Note: the PDK is modified. The flow below ran on ASAP7 with modified .lib files, in which the cells' delays, pin capacitances and power were randomly rescaled. The results are therefore not those of the original ASAP7. The other PDK files (.lef, .gds, wire RC) are unchanged.

[config.mk]
export PLATFORM = asap7
export DESIGN_NAME = full_adder
export DESIGN_NICKNAME = d
export VERILOG_FILES = /design/src/rtl/adder_pkg.sv /design/src/rtl/full_adder_bit.sv /design/src/rtl/full_adder.sv
export SDC_FILE = /design/constraint.sdc
export NUM_CORES = 1
export LEC_CHECK = 0
export ABC_CLOCK_PERIOD_IN_PS = 310
export BUFFER_PORTS_ARGS = -buffer_cell BUFx2_ASAP7_75t_R
export CORE_AREA = 1 1 5.1 5.3
export CORNER = TC
export CTS_BUF_LIST = BUFx16f_ASAP7_75t_R
export CTS_CLUSTER_DIAMETER = 40
export DETAILED_ROUTE_END_ITERATION = 6
export DIE_AREA = 0 0 6.1 6.3
export HOLD_SLACK_MARGIN = 5.0
export PLACE_DENSITY = 0.32
export SLEW_MARGIN = 15
export SYNTH_ARGS = -nofsm -noshare
export SYNTH_HDL_FRONTEND = slang
export SYNTH_SLANG_ARGS = --single-unit
export TC_NLDM_LIB_FILES = /design/modified/asap7sc7p5t_AO_RVT_TT_nldm_211120.lib /design/modified/asap7sc7p5t_INVBUF_RVT_TT_nldm_220122.lib /design/modified/asap7sc7p5t_OA_RVT_TT_nldm_211120.lib /design/modified/asap7sc7p5t_SIMPLE_RVT_TT_nldm_211120.lib /design/modified/asap7sc7p5t_SEQ_RVT_TT_nldm_220123.lib
[constraint.sdc]
# times in ps, capacitances in fF
create_clock -name clk -period 310 [get_ports clk]
set_input_delay 93 -clock clk [delete_from_list [all_inputs] [get_ports clk]]
set_output_delay 93 -clock clk [all_outputs]
set_load 0.5 [all_outputs]
[src/rtl/adder_pkg.sv]
// Shared constants and helpers for the adder family.
//   ADDER_MAX_WIDTH : widest operand the ripple-carry adder is qualified for.
//   width_ok()      : elaboration-time range check for a requested WIDTH.
package adder_pkg;

    localparam int unsigned ADDER_MAX_WIDTH = 64;

    function automatic bit width_ok(input int unsigned w);
        return (w >= 1) && (w <= ADDER_MAX_WIDTH);
    endfunction

endpackage

[src/rtl/full_adder_bit.sv]
// One bit slice of the ripple-carry chain. Purely combinational.
//   a, b : operand bits
//   ci   : carry in from the next-lower slice
//   s    : sum bit
//   co   : carry out to the next-higher slice
module full_adder_bit (
    input  logic a,
    input  logic b,
    input  logic ci,
    output logic s,
    output logic co
);

    logic w_p;

    // Propagate term is shared by the sum and the carry.
    assign w_p = a ^ b;
    assign s   = w_p ^ ci;
    assign co  = (a & b) | (ci & w_p);

endmodule

[src/rtl/full_adder.sv]
// Registered ripple-carry full adder: {c, s} = a + b + cin, one cycle after in_valid.
//   clk       : rising-edge clock
//   rst_n     : synchronous reset, active low; clears s, c and out_valid
//   in_valid  : a, b, cin carry a new operand set this cycle
//   a, b      : WIDTH-bit unsigned operands
//   cin       : carry in
//   s         : registered sum, modulo 2^WIDTH
//   c         : registered carry out (bit WIDTH of the full sum)
//   out_valid : s and c hold a new result this cycle
module full_adder
    import adder_pkg::*;
#(
    parameter int unsigned WIDTH = 1
) (
    input  logic             clk,
    input  logic             rst_n,
    input  logic             in_valid,
    input  logic [WIDTH-1:0] a,
    input  logic [WIDTH-1:0] b,
    input  logic             cin,
    output logic [WIDTH-1:0] s,
    output logic             c,
    output logic             out_valid
);

    if (!width_ok(WIDTH)) begin : g_bad_width
        $fatal(1, "full_adder: WIDTH must lie in 1..%0d", ADDER_MAX_WIDTH);
    end

    logic [WIDTH:0]   w_carry;
    logic [WIDTH-1:0] w_sum;

    logic [WIDTH-1:0] r_s;
    logic             r_c;
    logic             r_valid;

    assign w_carry[0] = cin;

    for (genvar i = 0; i < WIDTH; i++) begin : g_bit
        full_adder_bit u_bit (
            .a  (a[i]),
            .b  (b[i]),
            .ci (w_carry[i]),
            .s  (w_sum[i]),
            .co (w_carry[i+1])
        );
    end

    // Result registers only load on accepted operands so they hold across idle cycles.
    always_ff @(posedge clk) begin
        if (!rst_n) begin
            r_s     <= '0;
            r_c     <= 1'b0;
            r_valid <= 1'b0;
        end else begin
            r_valid <= in_valid;
            if (in_valid) begin
                r_s <= w_sum;
                r_c <= w_carry[WIDTH];
            end
        end
    end

    assign s         = r_s;
    assign c         = r_c;
    assign out_valid = r_valid;

endmodule

[asap7_excerpts/config.mk]
# Excerpt of asap7/config.mk
# The design's config.mk overrides what is set with ?=.
export DONT_USE_CELLS          = *x1p*_ASAP7* *xp*_ASAP7*
export DONT_USE_CELLS          += SDF* ICG*
export IO_PLACER_H             ?= M4
export IO_PLACER_V             ?= M5
export PLACE_DENSITY ?= 0.60
export MIN_ROUTING_LAYER       ?= M2
export MIN_CLK_ROUTING_LAYER   ?= M4
export MAX_ROUTING_LAYER       ?= M7
[asap7_excerpts/tech.lef]
# Excerpt of asap7/lef/asap7_tech_1x_201209.lef
LAYER M1
  TYPE ROUTING ;
  DIRECTION VERTICAL ;
  PITCH 0.036 ;
  WIDTH 0.018 ;
END M1
LAYER M2
  TYPE ROUTING ;
  DIRECTION HORIZONTAL ;
  WIDTH 0.018 ;
  PITCH 0.045 0.036 ;
END M2
LAYER M3
  TYPE ROUTING ;
  DIRECTION VERTICAL ;
  PITCH 0.036 ;
  WIDTH 0.018 ;
END M3
LAYER M4
  TYPE ROUTING ;
  DIRECTION HORIZONTAL ;
  PITCH 0.048 ;
  WIDTH 0.024 ;
END M4
LAYER M5
  TYPE ROUTING ;
  DIRECTION VERTICAL ;
  PITCH 0.048 ;
  WIDTH 0.024 ;
END M5
LAYER M6
  TYPE ROUTING ;
  DIRECTION HORIZONTAL ;
  PITCH 0.064 ;
  WIDTH 0.032 ;
END M6
LAYER M7
  TYPE ROUTING ;
  DIRECTION VERTICAL ;
  PITCH 0.064 ;
  WIDTH 0.032 ;
  TYPE ROUTING ;
  DIRECTION VERTICAL ;
END M7
# Excerpt of asap7/lef/asap7sc7p5t_28_R_1x_220121a.lef
SITE asap7sc7p5t
  CLASS CORE ;
  SIZE 0.054 BY 0.270 ;
END asap7sc7p5t
[asap7_excerpts/setRC.tcl]
# Excerpt of asap7/setRC.tcl
# Resistance in kohm and capacitance in fF, per um of wire. Final timing uses extracted values instead.
set_layer_rc -layer M2 -resistance 4.62311E-02 -capacitance 1.84542E-01
set_layer_rc -layer M3 -resistance 3.63251E-02 -capacitance 1.53955E-01
set_layer_rc -layer M4 -resistance 2.03083E-02 -capacitance 1.89434E-01
set_layer_rc -layer M5 -resistance 1.93005E-02 -capacitance 1.71593E-01
set_layer_rc -layer M6 -resistance 1.18619E-02 -capacitance 1.76146E-01
set_layer_rc -layer M7 -resistance 1.25311E-02 -capacitance 1.47030E-01
set_wire_rc -signal -resistance 3.23151E-02 -capacitance 1.73323E-01
set_wire_rc -clock -resistance 5.13971E-02 -capacitance 1.44549E-01
[asap7_excerpts/modified/cells.lib]
/* modified .lib: these are not the original PDK's values */
/* Excerpt of the modified library that the flow read. It holds, for a selection of cell families,
   the type with the most total area after synthesis of run 1. It also covers part of the worst
   setup path after synthesis of run 1. Some of that path's arcs have their delay table, with only
   the index points near the path's slews and loads. Of an arc's conditions, only those that set its
   delay on the path are kept. Further tables are examples, with their first few index points only.
   Units and nominal conditions, the same in each file, are given once. Other cells, attributes and
   tables are omitted. */
/* /design/modified/asap7sc7p5t_INVBUF_RVT_TT_nldm_220122.lib (modified) */
library (asap7sc7p5t_INVBUF_RVT_TT_nldm_211120) {
  delay_model : table_lookup;
  capacitive_load_unit (1,ff);
  leakage_power_unit : "1pW";
  time_unit : "1ps";
  voltage_unit : "1V";
  nom_voltage : 0.7;
  lu_table_template (delay_template_7x7_x1) {
    variable_1 : input_net_transition;
    variable_2 : total_output_net_capacitance;
  }
  cell (BUFx3_ASAP7_75t_R) {
    area : 0.08748;
    leakage_power () {
      value : 454.292;
    }
    pin (Y) {
      direction : output;
      function : "A";
      timing () {
        related_pin : "A";
        timing_sense : positive_unate;
        timing_type : combinational;
        cell_rise (delay_template_7x7_x1) {
          index_1 ("5, 10");
          index_2 ("1.44, 2.88");
          values ( \
            "11.5019, 13.3072", \
            "12.831, 14.6273" \
          );
        }
      }
    }
    pin (A) {
      direction : input;
      capacitance : 0.648478;
      rise_capacitance : 0.648478;
      fall_capacitance : 0.648453;
    }
  }
  cell (INVx2_ASAP7_75t_R) {
    area : 0.05832;
    leakage_power () {
      value : 182.126;
    }
    pin (Y) {
      direction : output;
      function : "!A";
      timing () {
        related_pin : "A";
        timing_sense : negative_unate;
        timing_type : combinational;
        cell_rise (delay_template_7x7_x1) {
          index_1 ("5, 10");
          index_2 ("1.44, 2.88");
          values ( \
            "6.1688, 8.944", \
            "7.86538, 10.628" \
          );
        }
      }
    }
    pin (A) {
      direction : input;
      capacitance : 1.19281;
      rise_capacitance : 1.19281;
      fall_capacitance : 1.19161;
    }
  }
}
/* /design/modified/asap7sc7p5t_OA_RVT_TT_nldm_211120.lib (modified) */
library (asap7sc7p5t_OA_RVT_TT_nldm_211120) {
  lu_table_template (delay_template_7x7_x1) {
    variable_1 : input_net_transition;
    variable_2 : total_output_net_capacitance;
  }
  power_lut_template (power_template_7x7_x1) {
    variable_1 : input_transition_time;
    variable_2 : total_output_net_capacitance;
  }
  cell (OA211x2_ASAP7_75t_R) {
    area : 0.11664;
    leakage_power () {
      value : 253.514;
    }
    pin (Y) {
      direction : output;
      function : "(A1 * B * C) + (A2 * B * C)";
      timing () {
        related_pin : "C";
        timing_sense : positive_unate;
        timing_type : combinational;
        when : "(A1 * !A2 * B)";
        cell_rise (delay_template_7x7_x1) {
          index_1 ("5, 10, 20");
          index_2 ("1.44, 2.88");
          values ( \
            "22.6123, 26.0522", \
            "23.4876, 26.935", \
            "25.0315, 28.4714" \
          );
        }
      }
      internal_power () {
        related_pin : "C";
        when : "(!A1 * A2 * B)";
        rise_power (power_template_7x7_x1) {
          index_1 ("5, 10");
          index_2 ("1.44, 2.88");
          values ( \
            "0.175153, 0.180906", \
            "0.173318, 0.179201" \
          );
        }
      }
    }
    pin (A1) {
      direction : input;
      capacitance : 0.414878;
      rise_capacitance : 0.410655;
      fall_capacitance : 0.414878;
    }
    pin (A2) {
      direction : input;
      capacitance : 0.439372;
      rise_capacitance : 0.439153;
      fall_capacitance : 0.439372;
    }
    pin (B) {
      direction : input;
      capacitance : 0.33474;
      rise_capacitance : 0.33474;
      fall_capacitance : 0.329417;
    }
    pin (C) {
      direction : input;
      capacitance : 0.343786;
      rise_capacitance : 0.343786;
      fall_capacitance : 0.336478;
    }
  }
}
/* /design/modified/asap7sc7p5t_SIMPLE_RVT_TT_nldm_211120.lib (modified) */
library (asap7sc7p5t_SIMPLE_RVT_TT_nldm_211120) {
  lu_table_template (delay_template_7x7_x1) {
    variable_1 : input_net_transition;
    variable_2 : total_output_net_capacitance;
  }
  power_lut_template (power_template_7x7_x1) {
    variable_1 : input_transition_time;
    variable_2 : total_output_net_capacitance;
  }
  cell (AND2x2_ASAP7_75t_R) {
    area : 0.08748;
    leakage_power () {
      value : 346.006;
    }
    pin (Y) {
      direction : output;
      function : "(A * B)";
      timing () {
        related_pin : "A";
        timing_sense : positive_unate;
        timing_type : combinational;
        cell_rise (delay_template_7x7_x1) {
          index_1 ("5, 10");
          index_2 ("1.44, 2.88");
          values ( \
            "18.0519, 21.3806", \
            "19.1771, 22.4958" \
          );
        }
      }
    }
    pin (A) {
      direction : input;
      capacitance : 0.396327;
      rise_capacitance : 0.396327;
      fall_capacitance : 0.385484;
    }
    pin (B) {
      direction : input;
      capacitance : 0.431584;
      rise_capacitance : 0.43134;
      fall_capacitance : 0.431584;
    }
  }
  cell (FAx1_ASAP7_75t_R) {
    area : 0.20412;
    leakage_power () {
      value : 231.286;
    }
    pin (CON) {
      direction : output;
      function : "(!A * !B) + (!A * !CI) + (!B * !CI)";
      timing () {
        related_pin : "B";
        timing_sense : negative_unate;
        timing_type : combinational;
        when : "(!A * CI)";
        cell_rise (delay_template_7x7_x1) {
          index_1 ("5, 10");
          index_2 ("0.72, 1.44, 2.88");
          values ( \
            "22.3878, 28.6515, 40.8982", \
            "23.7949, 30.0936, 42.4279" \
          );
        }
      }
      internal_power () {
        related_pin : "CI";
        when : "(!A * B)";
        rise_power (power_template_7x7_x1) {
          index_1 ("5, 10");
          index_2 ("0.72, 1.44");
          values ( \
            "0.269644, 0.270691", \
            "0.267736, 0.268658" \
          );
        }
      }
    }
    pin (SN) {
      direction : output;
      function : "(A * B * !CI) + (A * !B * CI) + (!A * B * CI) + (!A * !B * !CI)";
      timing () {
        related_pin : "CON";
        timing_sense : negative_unate;
        timing_type : combinational_fall;
        when : "(A * B * !CI)";
        cell_fall (delay_template_7x7_x1) {
          index_1 ("40, 80");
          index_2 ("0.72, 1.44, 2.88");
          values ( \
            "19.7495, 25.0286, 33.4936", \
            "25.727, 32.9922, 44.3377" \
          );
        }
      }
    }
    pin (A) {
      direction : input;
      capacitance : 1.64426;
      rise_capacitance : 1.64096;
      fall_capacitance : 1.64426;
    }
    pin (B) {
      direction : input;
      capacitance : 1.79704;
      rise_capacitance : 1.79627;
      fall_capacitance : 1.79704;
    }
    pin (CI) {
      direction : input;
      capacitance : 1.34501;
      rise_capacitance : 1.34307;
      fall_capacitance : 1.34501;
    }
  }
  cell (NAND2x1_ASAP7_75t_R) {
    area : 0.08748;
    leakage_power () {
      value : 119.519;
    }
    pin (Y) {
      direction : output;
      function : "(!A) + (!B)";
      timing () {
        related_pin : "B";
        timing_sense : negative_unate;
        timing_type : combinational;
        cell_rise (delay_template_7x7_x1) {
          index_1 ("20, 40");
          index_2 ("0.72, 1.44, 2.88");
          values ( \
            "12.5099, 15.7731, 21.2924", \
            "16.7093, 21.1616, 28.093" \
          );
        }
      }
    }
    pin (A) {
      direction : input;
      capacitance : 1.11891;
      rise_capacitance : 1.11891;
      fall_capacitance : 1.07799;
    }
    pin (B) {
      direction : input;
      capacitance : 1.11907;
      rise_capacitance : 1.11739;
      fall_capacitance : 1.11907;
    }
  }
}
/* /design/modified/asap7sc7p5t_SEQ_RVT_TT_nldm_220123.lib (modified) */
library (asap7sc7p5t_SEQ_RVT_TT_nldm_220123) {
  lu_table_template (delay_template_7x7) {
    variable_1 : input_net_transition;
    variable_2 : total_output_net_capacitance;
  }
  power_lut_template (passive_power_template_7x1) {
    variable_1 : input_transition_time;
  }
  cell (DFFHQNx1_ASAP7_75t_R) {
    area : 0.2916;
    leakage_power () {
      value : 266.495;
    }
    pin (QN) {
      direction : output;
      function : "IQN";
      timing () {
        related_pin : "CLK";
        timing_sense : non_unate;
        timing_type : rising_edge;
        cell_rise (delay_template_7x7) {
          index_1 ("5, 10, 20");
          index_2 ("0.72, 1.44");
          values ( \
            "30.4756, 33.643", \
            "31.5973, 34.7683", \
            "33.7152, 36.8871" \
          );
        }
      }
    }
    pin (CLK) {
      direction : input;
      capacitance : 0.351305;
      rise_capacitance : 0.351106;
      fall_capacitance : 0.351305;
      internal_power () {
        when : "(!D * !QN)";
        fall_power (passive_power_template_7x1) {
          index_1 ("5, 10, 20");
          values ( \
            "0.728773, 0.724414, 0.716923" \
          );
        }
      }
    }
    pin (D) {
      direction : input;
      capacitance : 0.413528;
      rise_capacitance : 0.413528;
      fall_capacitance : 0.411222;
    }
    ff (IQN,IQNN) {
      clocked_on : "CLK";
      next_state : "!D";
    }
  }
}
The following results are with the modified .lib, not the original.
* Use of the excerpt's cells after synthesis of run 1 *
cells by type
  library cell                  count  total area (sq um)
  DFFHQNx1                      3      0.875
  OA211x2                       2      0.233
  FAx1                          1      0.204
  BUFx3                         2      0.175
  NAND2x1                       2      0.175
  INVx2                         2      0.117
  AND2x2                        1      0.087
  types not in the excerpt (1)  1      0.044
  all cells                     14     1.910

* Cell delays on the worst setup path before layout of run 1 *
No wires, ideal clock.

start of the path
  path type = in2reg
  arrival at the input port = 93.0 ps

arc by arc
  library cell  timing arc  edges       slew at the input (ps)  load capacitance (fF)  arc delay (ps)
  FAx1          B->CON      fall->rise  0.0                     1.12                   24.4
  FAx1          CON->SN     rise->fall  43.5                    1.12                   23.3
  NAND2x1       B->Y        fall->rise  34.6                    0.34                   13.4
  OA211x2       C->Y        rise->rise  13.8                    0.65                   22.2
  BUFx3         A->Y        rise->rise  9.1                     0.41                   11.3

end of the path
  arrival time = 187.6 ps
  required time = 303.3 ps
  slack = 115.7 ps

The following results are with the modified .lib, not the original.
==> flow_metrics.tcl, run 1 <==
set metrics [dict create \
    setup_viol 0 \
    syn_area_per_cell_sq_um 0.1364 \
    synth-compound-area-share_pct 12.21 \
    p_sw_share_pct 12.68 \
    place_inst 50 \
    max_cap_violations 0 \
    start_util_pct 11.64 \
    synthTopCellsByCount "DFFHQNx1, BUFx3, INVx2, NAND2x1, OA211x2" \
    chipHeight_microns 6.300 \
    routed_wl_microns 36 \
    r2r_end "c$_SDFFE_PN0P_" \
    synth-async-reset-ratio_pct 0 \
    crit_required_ps 325 \
    startpoint "a" \
    cts.sinks 3 \
    run_status "finished clean" \
    portBuffers 8 \
    post_drt_wl_per_cell_microns 0.6667 \
    rsz0062_at_grt "no" \
    core_sq_um 16.40 \
    grt_usage_pct 1.578 \
    synthAdderAreaFrac_pct 10.69 \
    critPathLaunchType "primary input" \
    drive_gt1_share_pct 66.67 \
    first_iter_violations 0 \
    numCtsBuffers 3 \
    min_period_ps 180.6 \
    clock_path_buffers 2 \
    ant_nets 0 \
    detailed_place_hpwl_microns 29.60 \
    syn_to_final_growth_pct 119.8 \
    fin_nets 32 \
    r2r-start "c$_SDFFE_PN0P_" \
    grt_pass1_vias 154 \
    ys_ff_latch 3 \
    syn_nets 21 \
    ys_types 8 \
    die_w_microns 6.100 \
    n_fill_cell 87 \
    skew_ps 0 \
    synth_flop_cell "DFFHQNx1" \
    overflow 0 \
    finalCritPeriodShare_pct 58.24 \
    clock_latency_ps 25 \
    drv_slew 0 \
    firstDrtPassIters 1 \
    finalHoldViolCount 0 \
    fmax_mhz 5538 \
    slew_headroom_pct 84.11 \
    io_pins 9 \
    ir_worst_vdd_uv 5042 \
    holdCritPathClass "register to register" \
    synthXorXnorAreaFrac_pct 0 \
    reg2reg_slack_ps 240 \
    synth_seq_area_share_pct 45.80 \
    finalNonFillerCells 54 \
    synth_top_area_share_pct 45.80 \
    dieArea_sq_um 38.43 \
    critical_path.endpoint_type "register" \
    cts_tree "built" \
    yosys.area_share.simple_pct 13.74 \
    n_antenna_cell 0 \
    cp_max_fo 1 \
    cts_setup_buffers 0 \
    comb_power_share_pct 4.9 \
    synthCells 14 \
    p_seq_share_pct 14.7 \
    placementRows 15 \
    avgViaCountPerCell 2.630 \
    tightest_slew_ps 50.85 \
    vias 142 \
    h-tree-depth 1 \
    grt_max_degree 6 \
    fin_setup_tns_ps 0 \
    synth.top_cells.by_area "DFFHQNx1, OA211x2, FAx1" \
    clk_pin_slew_ps 5 \
    p_leak_nw 6.608 \
    switchingPower_uw 14.06 \
    ys.warnings.count 1 \
    gp_congestion 0.4708 \
    synth_comb_area_leader "buffers and inverters" \
    fin_ws_ps 129.4 \
    yosysTopAreaCell "DFFHQNx1" \
    synth.most_common_cell "DFFHQNx1" \
    crit_type "primary input to register" \
    cp.arrival_ps 196 \
    cts_resized 0 \
    worstSetupEndpoint "s$_SDFFE_PN0P_" \
    root_buffer "BUFx16f" \
    reg2regPathDepth 2 \
    intPower_uw 96.78 \
    postCtsHoldBufs 0 \
    drcViolationCount 0 \
    grt_first_pass_wirelength_microns 63 \
    synth_area_sq_um 1.910 \
    clockPowerShare_pct 80.5 \
    place_ws_ps 102.4 \
    power_density_nw_per_um2 26400 \
]
## metal layers
metal / up-vias / track usage (%) / routed length (microns)
M4: 4 / 1.835 / 6
M3: 13 / 1.546 / 10
M2: 67 / 2.971 / 16
M1: 58 / - / -
M7: - / 0 / 0
M6: 0 / 0 / 0
M5: 0 / 1.959 / 3
## worst min-delay path by stage
| stage | slack (ps) | to | cells after the start | startpoint |
|---|---|---|---|---|
| finish | 55 | s$_SDFFE_PN0P_ | 2 | s$_SDFFE_PN0P_ |
| global route | 57 | s$_SDFFE_PN0P_ | 2 | s$_SDFFE_PN0P_ |
| CTS | 56 | s$_SDFFE_PN0P_ | 2 | s$_SDFFE_PN0P_ |
| detailed placement | 55 | s$_SDFFE_PN0P_ | 2 | s$_SDFFE_PN0P_ |
| global placement | 55 | c$_SDFFE_PN0P_ | 2 | c$_SDFFE_PN0P_ |
| floorplan | 66 | c$_SDFFE_PN0P_ | 3 | c$_SDFFE_PN0P_ |
## stage by stage
stage	util, %	hold WS (ps)	total power [mW]	area (sq um)
finish	25.60	55.34	0.1109	4.199
CTS	25.60	55.52	0.1114	4.199
floorplan	-	66.33	0.01992	1.910
global route	25.60	56.90	0.1130	4.199
global placement	19.47	55.35	0.02192	3.193
detailed placement	19.47	55.40	0.02192	3.193
## cells by family (layout without fill, tap and decap cells)
logic type / count (synthesis) / count (layout)
AND/OR/NAND/NOR: 3 / 3
adder cells (fa/ha/maj): 1 / 1
AO/OA/AOI/OAI: 2 / 2
buffers and inverters: 5 / 15
flip-flops: 3 / 3
## cell type report
type,count,area (sq um),share of cell area [%]
clock buffer,3,0.9623,22.92
inverter,3,0.1604,3.819
multi-input combinational,6,0.6998,16.67
timing repair buffer,8,0.5832,13.89
tap,30,0.8748,20.83
clock inverter,1,0.04374,1.042
sequential,3,0.8748,20.83
## layout by cell type, fill, tap and decap left out
| master | instances |
|---|---|
| AND2x2 | 1 |
| BUFx16f | 3 |
| BUFx2 | 8 |
| DFFHQNx1 | 3 |
| FAx1 | 1 |
| INVx1 | 2 |
| INVx2 | 2 |
| NAND2x1 | 2 |
| OA211x2 | 2 |
## worst max-delay path, stage by stage
cell and delay (ps):
BUFx2 13, FAx1 52, NAND2x1 16, OA211x2 22
## flip-flops by register name, summed over array words and instances, names as in the netlist
| register | cells |
|---|---|
| c | 1 |
| out_valid | 1 |
| s | 1 |
## power groups by stage
stage	clock, mW	combinational [mW]	sequential, mW
after floorplan	0	0.00350	0.0164
after global placement	0	0.00548	0.0164
after detailed placement	0	0.00549	0.0164
after CTS	0.0896	0.00549	0.0163
after global routing	0.0910	0.00573	0.0163
final	0.0892	0.00539	0.0163
No activity file was read; power rests on OpenSTA's default activity.
==> run 2, diff against run 1 <==
--- a/config.mk
+++ b/config.mk
@@ -5,7 +5,7 @@
 export SDC_FILE = /design/constraint.sdc
 export NUM_CORES = 1
 export LEC_CHECK = 0
-export ABC_CLOCK_PERIOD_IN_PS = 310
+export ABC_CLOCK_PERIOD_IN_PS = 145
 export BUFFER_PORTS_ARGS = -buffer_cell BUFx2_ASAP7_75t_R
 export CORE_AREA = 1 1 5.1 5.3
 export CORNER = TC
@@ -14,7 +14,7 @@
 export DETAILED_ROUTE_END_ITERATION = 6
 export DIE_AREA = 0 0 6.1 6.3
 export HOLD_SLACK_MARGIN = 5.0
-export PLACE_DENSITY = 0.32
+export PLACE_DENSITY = 0.33
 export SLEW_MARGIN = 15
 export SYNTH_ARGS = -nofsm -noshare
 export SYNTH_HDL_FRONTEND = slang
==> constraint.sdc (replaced) <==
# times in ps, capacitances in fF
create_clock -name clk -period 145 [get_ports clk]
set_input_delay 43.5 -clock clk [delete_from_list [all_inputs] [get_ports clk]]
set_output_delay 43.5 -clock clk [all_outputs]
set_load 0.5 [all_outputs]
The following results are with the modified .lib, not the original.
==> run 2 against run 1 <==
Clock power grew 110%. Combinational power grew 120%. Clock skew is the same.
==> flow_metrics.tcl, run 2 (same netlist as run 1, synthesis figures left out) <==
set metrics [dict create \
    crit_type "primary input to register" \
    n_fill_cell 79 \
    finalCritPeriodShare_pct 90.17 \
    grt_usage_pct 1.519 \
    finalHoldViolCount 0 \
    fin_ws_ps 14.25 \
    gp_congestion 0.4573 \
    grt_first_pass_wirelength_microns 55 \
    grt_pass1_vias 175 \
    reg2regPathDepth 2 \
    h-tree-depth 1 \
    critPathLaunchType "primary input" \
    io_pins 9 \
    vias 144 \
    critical_path.endpoint_type "register" \
    placementRows 15 \
    cp.arrival_ps 146 \
    postCtsHoldBufs 0 \
    fmax_mhz 7648 \
    p_leak_nw 6.608 \
    crit_chain "BUFx2 -> FAx1 -> NAND2x1 -> OA211x2" \
    cp_max_fo 1 \
    tightest_slew_ps 49.79 \
    critical-path-top-delay-family "adder cells" \
    ant_nets 0 \
    fin_nets 32 \
    drive_gt1_share_pct 66.67 \
    first_iter_violations 4 \
    ir_worst_vdd_uv 13100 \
    hold_depth 2 \
    place_ws_ps -12.81 \
    cts_tree "built" \
    skew_ps 0 \
    dieArea_sq_um 38.43 \
    root_buffer "BUFx16f" \
    avgViaCountPerCell 2.667 \
    overflow 0 \
    rsz0062_at_grt "no" \
    drv_slew 0 \
    drcViolationCount 0 \
    portBuffers 8 \
    min_period_ps 130.8 \
    fin_setup_tns_ps 0 \
    clock_latency_ps 25 \
    setup_viol 0 \
    firstDrtPassIters 2 \
    final_cell_mix "BUFx2, DFFHQNx1, BUFx16f" \
    crit_buf_inv 1 \
    cts_resized 0 \
    grt_max_degree 6 \
    reg2reg_slack_ps 75 \
    post_drt_wl_per_cell_microns 0.6481 \
    chipHeight_microns 6.300 \
    run_status "finished clean" \
    crit_required_ps 160 \
    numCtsBuffers 3 \
    seq_area_sq_um 0.8748 \
    holdCritPathClass "primary input to register" \
    die_w_microns 6.100 \
    clk_pin_slew_ps 5 \
    path_depth 4 \
    routed_wl_microns 35 \
    n_antenna_cell 0 \
    multi_input_area_sq_um 0.6998 \
    cts.sinks 3 \
    start_util_pct 11.64 \
    slowest_delay_ps 51 \
    max_cap_violations 0 \
    slowest_stage "FAx1" \
    syn_to_final_growth_pct 119.8 \
    slew_headroom_pct 84.44 \
    core_sq_um 16.40 \
    power_density_nw_per_um2 56260 \
    layout_commonest_cell "BUFx2" \
    cts_setup_buffers 0 \
    clock_path_buffers 2 \
]
[run 2: final cells by class]
cell class                 count  share of cell area [%]
sequential                     3                   20.83
clock buffer                   3                   22.92
tap                           30                   20.83
timing repair buffer           8                   13.89
clock inverter                 1                   1.042
multi-input combinational      6                   16.67
inverter                       3                   3.819
[run 2: where the power goes]
part / switching, mW / internal, mW
clock network: 0.0241 / 0.166
logic: 0.00446 / 0.00712
registers: 0.000749 / 0.0341
[run 2: metal layers]
layer | vias up | wire length, microns | share of wire [%] | track usage (%)
M1 | 58 | - | - | -
M7 | - | 0 | 0 | 0
M4 | 11 | 3 | 8.6 | 1.147
M5 | 0 | 9 | 26 | 3.047
M2 | 63 | 6 | 17 | 1.227
M3 | 12 | 17 | 49 | 2.360
M6 | 0 | 0 | 0 | 0
[run 2: worst paths after layout]
kind | startpoint | to
max | a | s$_SDFFE_PN0P_
min | rst_n | out_valid$_SDFF_PN0_
max reg2reg | c$_SDFFE_PN0P_ | c$_SDFFE_PN0P_
min reg2reg | s$_SDFFE_PN0P_ | s$_SDFFE_PN0P_
[run 2: metrics by stage]
stage / cell area, sq um / hold slack (ps) / instances / power, mW / utilization (%)
2_1_floorplan: 1.910 / 51.18 / 14 / 0.04259 / -
3_3_place_gp: 3.193 / 55.40 / 50 / 0.04689 / 19.47
3_5_place_dp: 3.193 / 55.51 / 50 / 0.04696 / 19.47
4_1_cts: 4.199 / 39.87 / 54 / 0.2378 / 25.60
5_1_grt: 4.199 / 39.96 / 54 / 0.2416 / 25.60
6_report: 4.199 / 39.76 / 54 / 0.2362 / 25.60
==> run 3, diff against run 2 <==
--- a/config.mk
+++ b/config.mk
@@ -5,8 +5,10 @@
 export SDC_FILE = /design/constraint.sdc
 export NUM_CORES = 1
 export LEC_CHECK = 0
+export ABC_AREA = 1
 export ABC_CLOCK_PERIOD_IN_PS = 145
 export BUFFER_PORTS_ARGS = -buffer_cell BUFx2_ASAP7_75t_R
+export CAP_MARGIN = 0
 export CORE_AREA = 1 1 5.1 5.3
 export CORNER = TC
 export CTS_BUF_LIST = BUFx16f_ASAP7_75t_R
@@ -14,7 +16,7 @@
 export DETAILED_ROUTE_END_ITERATION = 6
 export DIE_AREA = 0 0 6.1 6.3
 export HOLD_SLACK_MARGIN = 5.0
-export PLACE_DENSITY = 0.33
+export PLACE_DENSITY = 0.34
 export SLEW_MARGIN = 15
 export SYNTH_ARGS = -nofsm -noshare
 export SYNTH_HDL_FRONTEND = slang
The following results are with the modified .lib, not the original.
==> run 3 against run 2 <==
Synthesized cell count unchanged. Routed wire length down 5.7%. Largest power group unchanged. Via count unchanged. First-iteration DRC count down 100%. Largest cell class unchanged.
==> flow_metrics.tcl, run 3 <==
set metrics [dict create \
    drv_slew 0 \
    cts_resized 0 \
    slowest_delay_ps 37 \
    synthCells 14 \
    p_sw_share_pct 13.13 \
    syn_to_final_growth_pct 118.2 \
    holdCritPathClass "primary input to register" \
    clock_latency_ps 25 \
    h-tree-depth 1 \
    synth_area_sq_um 2.085 \
    synthTopCellsByCount "AND2x2, DFFHQNx1, INVx4, NOR2x2, OAI21x1" \
    grt_pass1_vias 166 \
    crit_type "register to primary output" \
    root_buffer "BUFx16f" \
    cp_max_fo 2 \
    overflow 0 \
    run_status "finished clean" \
    fmax_mhz 7926 \
    p_seq_share_pct 14.8 \
    cp.arrival_ps 83 \
    final_cell_mix "BUFx2, AND2x2, DFFHQNx1, BUFx16f" \
    clk_pin_slew_ps 5 \
    gp_congestion 0.4715 \
    reg2regPathDepth 3 \
    grt_max_degree 6 \
    vias 144 \
    placementRows 15 \
    fin_nets 34 \
    post_drt_wl_per_cell_microns 0.5893 \
    drcViolationCount 0 \
    first_iter_violations 0 \
    finalHoldViolCount 0 \
    crit_chain "INVx4 -> BUFx2" \
    drive_gt1_share_pct 69.23 \
    rsz0062_at_grt "no" \
    skew_ps 0 \
    grt_first_pass_wirelength_microns 63 \
    setup_viol 0 \
    finalCritPeriodShare_pct 87.01 \
    clockPowerShare_pct 79.3 \
    chipHeight_microns 6.300 \
    firstDrtPassIters 1 \
    p_leak_nw 7.458 \
    cts_tree "built" \
    detailed_place_hpwl_microns 31.10 \
    n_antenna_cell 0 \
    portBuffers 8 \
    power_density_nw_per_um2 52600 \
    whs_ps 38.94 \
    intPower_uw 207.9 \
    r2r_end "c$_SDFFE_PN0P_" \
    cts.sinks 3 \
    ys.warnings.count 1 \
    postCtsHoldBufs 0 \
    ir_worst_vdd_uv 14520 \
    post-route-util_pct 27.73 \
    reg2reg_slack_ps 68 \
    layout_commonest_cell "BUFx2" \
    dieArea_sq_um 38.43 \
    numCtsBuffers 3 \
    cts_setup_buffers 0 \
    grt_usage_pct 1.557 \
    ant_nets 0 \
    synth_flop_cell "DFFHQNx1" \
    ys_types 7 \
    seq_area_sq_um 0.8748 \
    multi_input_area_sq_um 0.9914 \
    min_period_ps 126.2 \
    clock_path_buffers 2 \
    critical_path.endpoint_type "primary output" \
    core_sq_um 16.40 \
    synth_seq_area_share_pct 41.96 \
    startpoint "c$_SDFFE_PN0P_" \
    synth.top_cells.by_area "DFFHQNx1, NOR2x2, AND2x2" \
    p_total_uw 239.3 \
    synth_top_area_share_pct 41.96 \
    tightest_slew_ps 33.97 \
    slew_headroom_pct 89.38 \
    switchingPower_uw 31.42 \
    synth-async-reset-ratio_pct 0 \
    syn_nets 21 \
    avgViaCountPerCell 2.571 \
    routed_wl_microns 33 \
    max_cap_violations 0 \
    worstSetupEndpoint "c" \
    n_fill_cell 83 \
    slowest_stage "DFFHQNx1" \
    ys_ff_latch 3 \
    crit_required_ps 102 \
    start_util_pct 12.71 \
    syn_area_per_cell_sq_um 0.1489 \
    critPathLaunchType "register" \
    r2r-start "c$_SDFFE_PN0P_" \
    yosysTopAreaCell "DFFHQNx1" \
    io_pins 9 \
    die_w_microns 6.100 \
    comb_power_share_pct 5.9 \
]
run 3: logic make-up after synthesis:
group / Yosys count / share of synthesized area (%)
AND/OR/NAND/NOR: 5 / 26.57
AO/OA/AOI/OAI: 2 / 11.19
flip-flops: 3 / 41.96
buffers and inverters: 3 / 10.49
adder cells (fa/ha/maj): 1 / 9.790
run 3: cell type report:
type | instances | share of cell area, %
clock buffers | 3 | 21.15
clock inverters | 1 | 0.9615
inverters | 3 | 4.808
multi-input cells | 8 | 21.79
flip-flops and latches | 3 | 19.23
well taps | 30 | 19.23
repair buffers | 8 | 12.82
run 3: routing by layer:
layer	track usage, %	routed length (microns)	vias up
M7	0	0	-
M6	0	0	0
M5	1.306	2	0
M4	2.523	7	4
M3	1.790	10	12
M2	2.551	13	66
M1	-	-	62
run 3: worst max-delay path, delay by kind of cell, from the launching register on:
family / cells / cell delay (ps)
DFF: 1 / 37
buffers and inverters: 2 / 21
run 3: how the worst min path moves through the flow:
stage,startpoint,end,slack [ps],cells after the start
final,rst_n,s$_SDFFE_PN0P_,39,3
after global routing,rst_n,s$_SDFFE_PN0P_,40,3
after global placement,s$_SDFFE_PN0P_,s$_SDFFE_PN0P_,52,3
after detailed placement,s$_SDFFE_PN0P_,s$_SDFFE_PN0P_,53,3
after floorplan,rst_n,c$_SDFFE_PN0P_,48,2
after CTS,rst_n,s$_SDFFE_PN0P_,39,3
run 3: through the flow:
| stage | setup WS, ps | instance area (sq um) | TNS (ps) | std cells |
|---|---|---|---|---|
| 2_1_floorplan | 19.99 | 2.085 | 0 | 14 |
| 3_3_place_gp | 1.005 | 3.543 | 0 | 52 |
| 3_5_place_dp | -0.2482 | 3.543 | -0.2482 | 52 |
| 4_1_cts | 18.39 | 4.549 | 0 | 56 |
| 5_1_grt | 16.62 | 4.549 | 0 | 56 |
| 6_report | 18.84 | 4.549 | 0 | 56 |
run 3: power by group through the flow:
stage,combinational (mW),sequential [mW],clock (mW)
floorplan,0.00789,0.0357,0
global placement,0.0143,0.0357,0
detailed placement,0.0144,0.0357,0
CTS,0.0144,0.0354,0.191
global route,0.0149,0.0355,0.194
finish,0.0141,0.0354,0.190
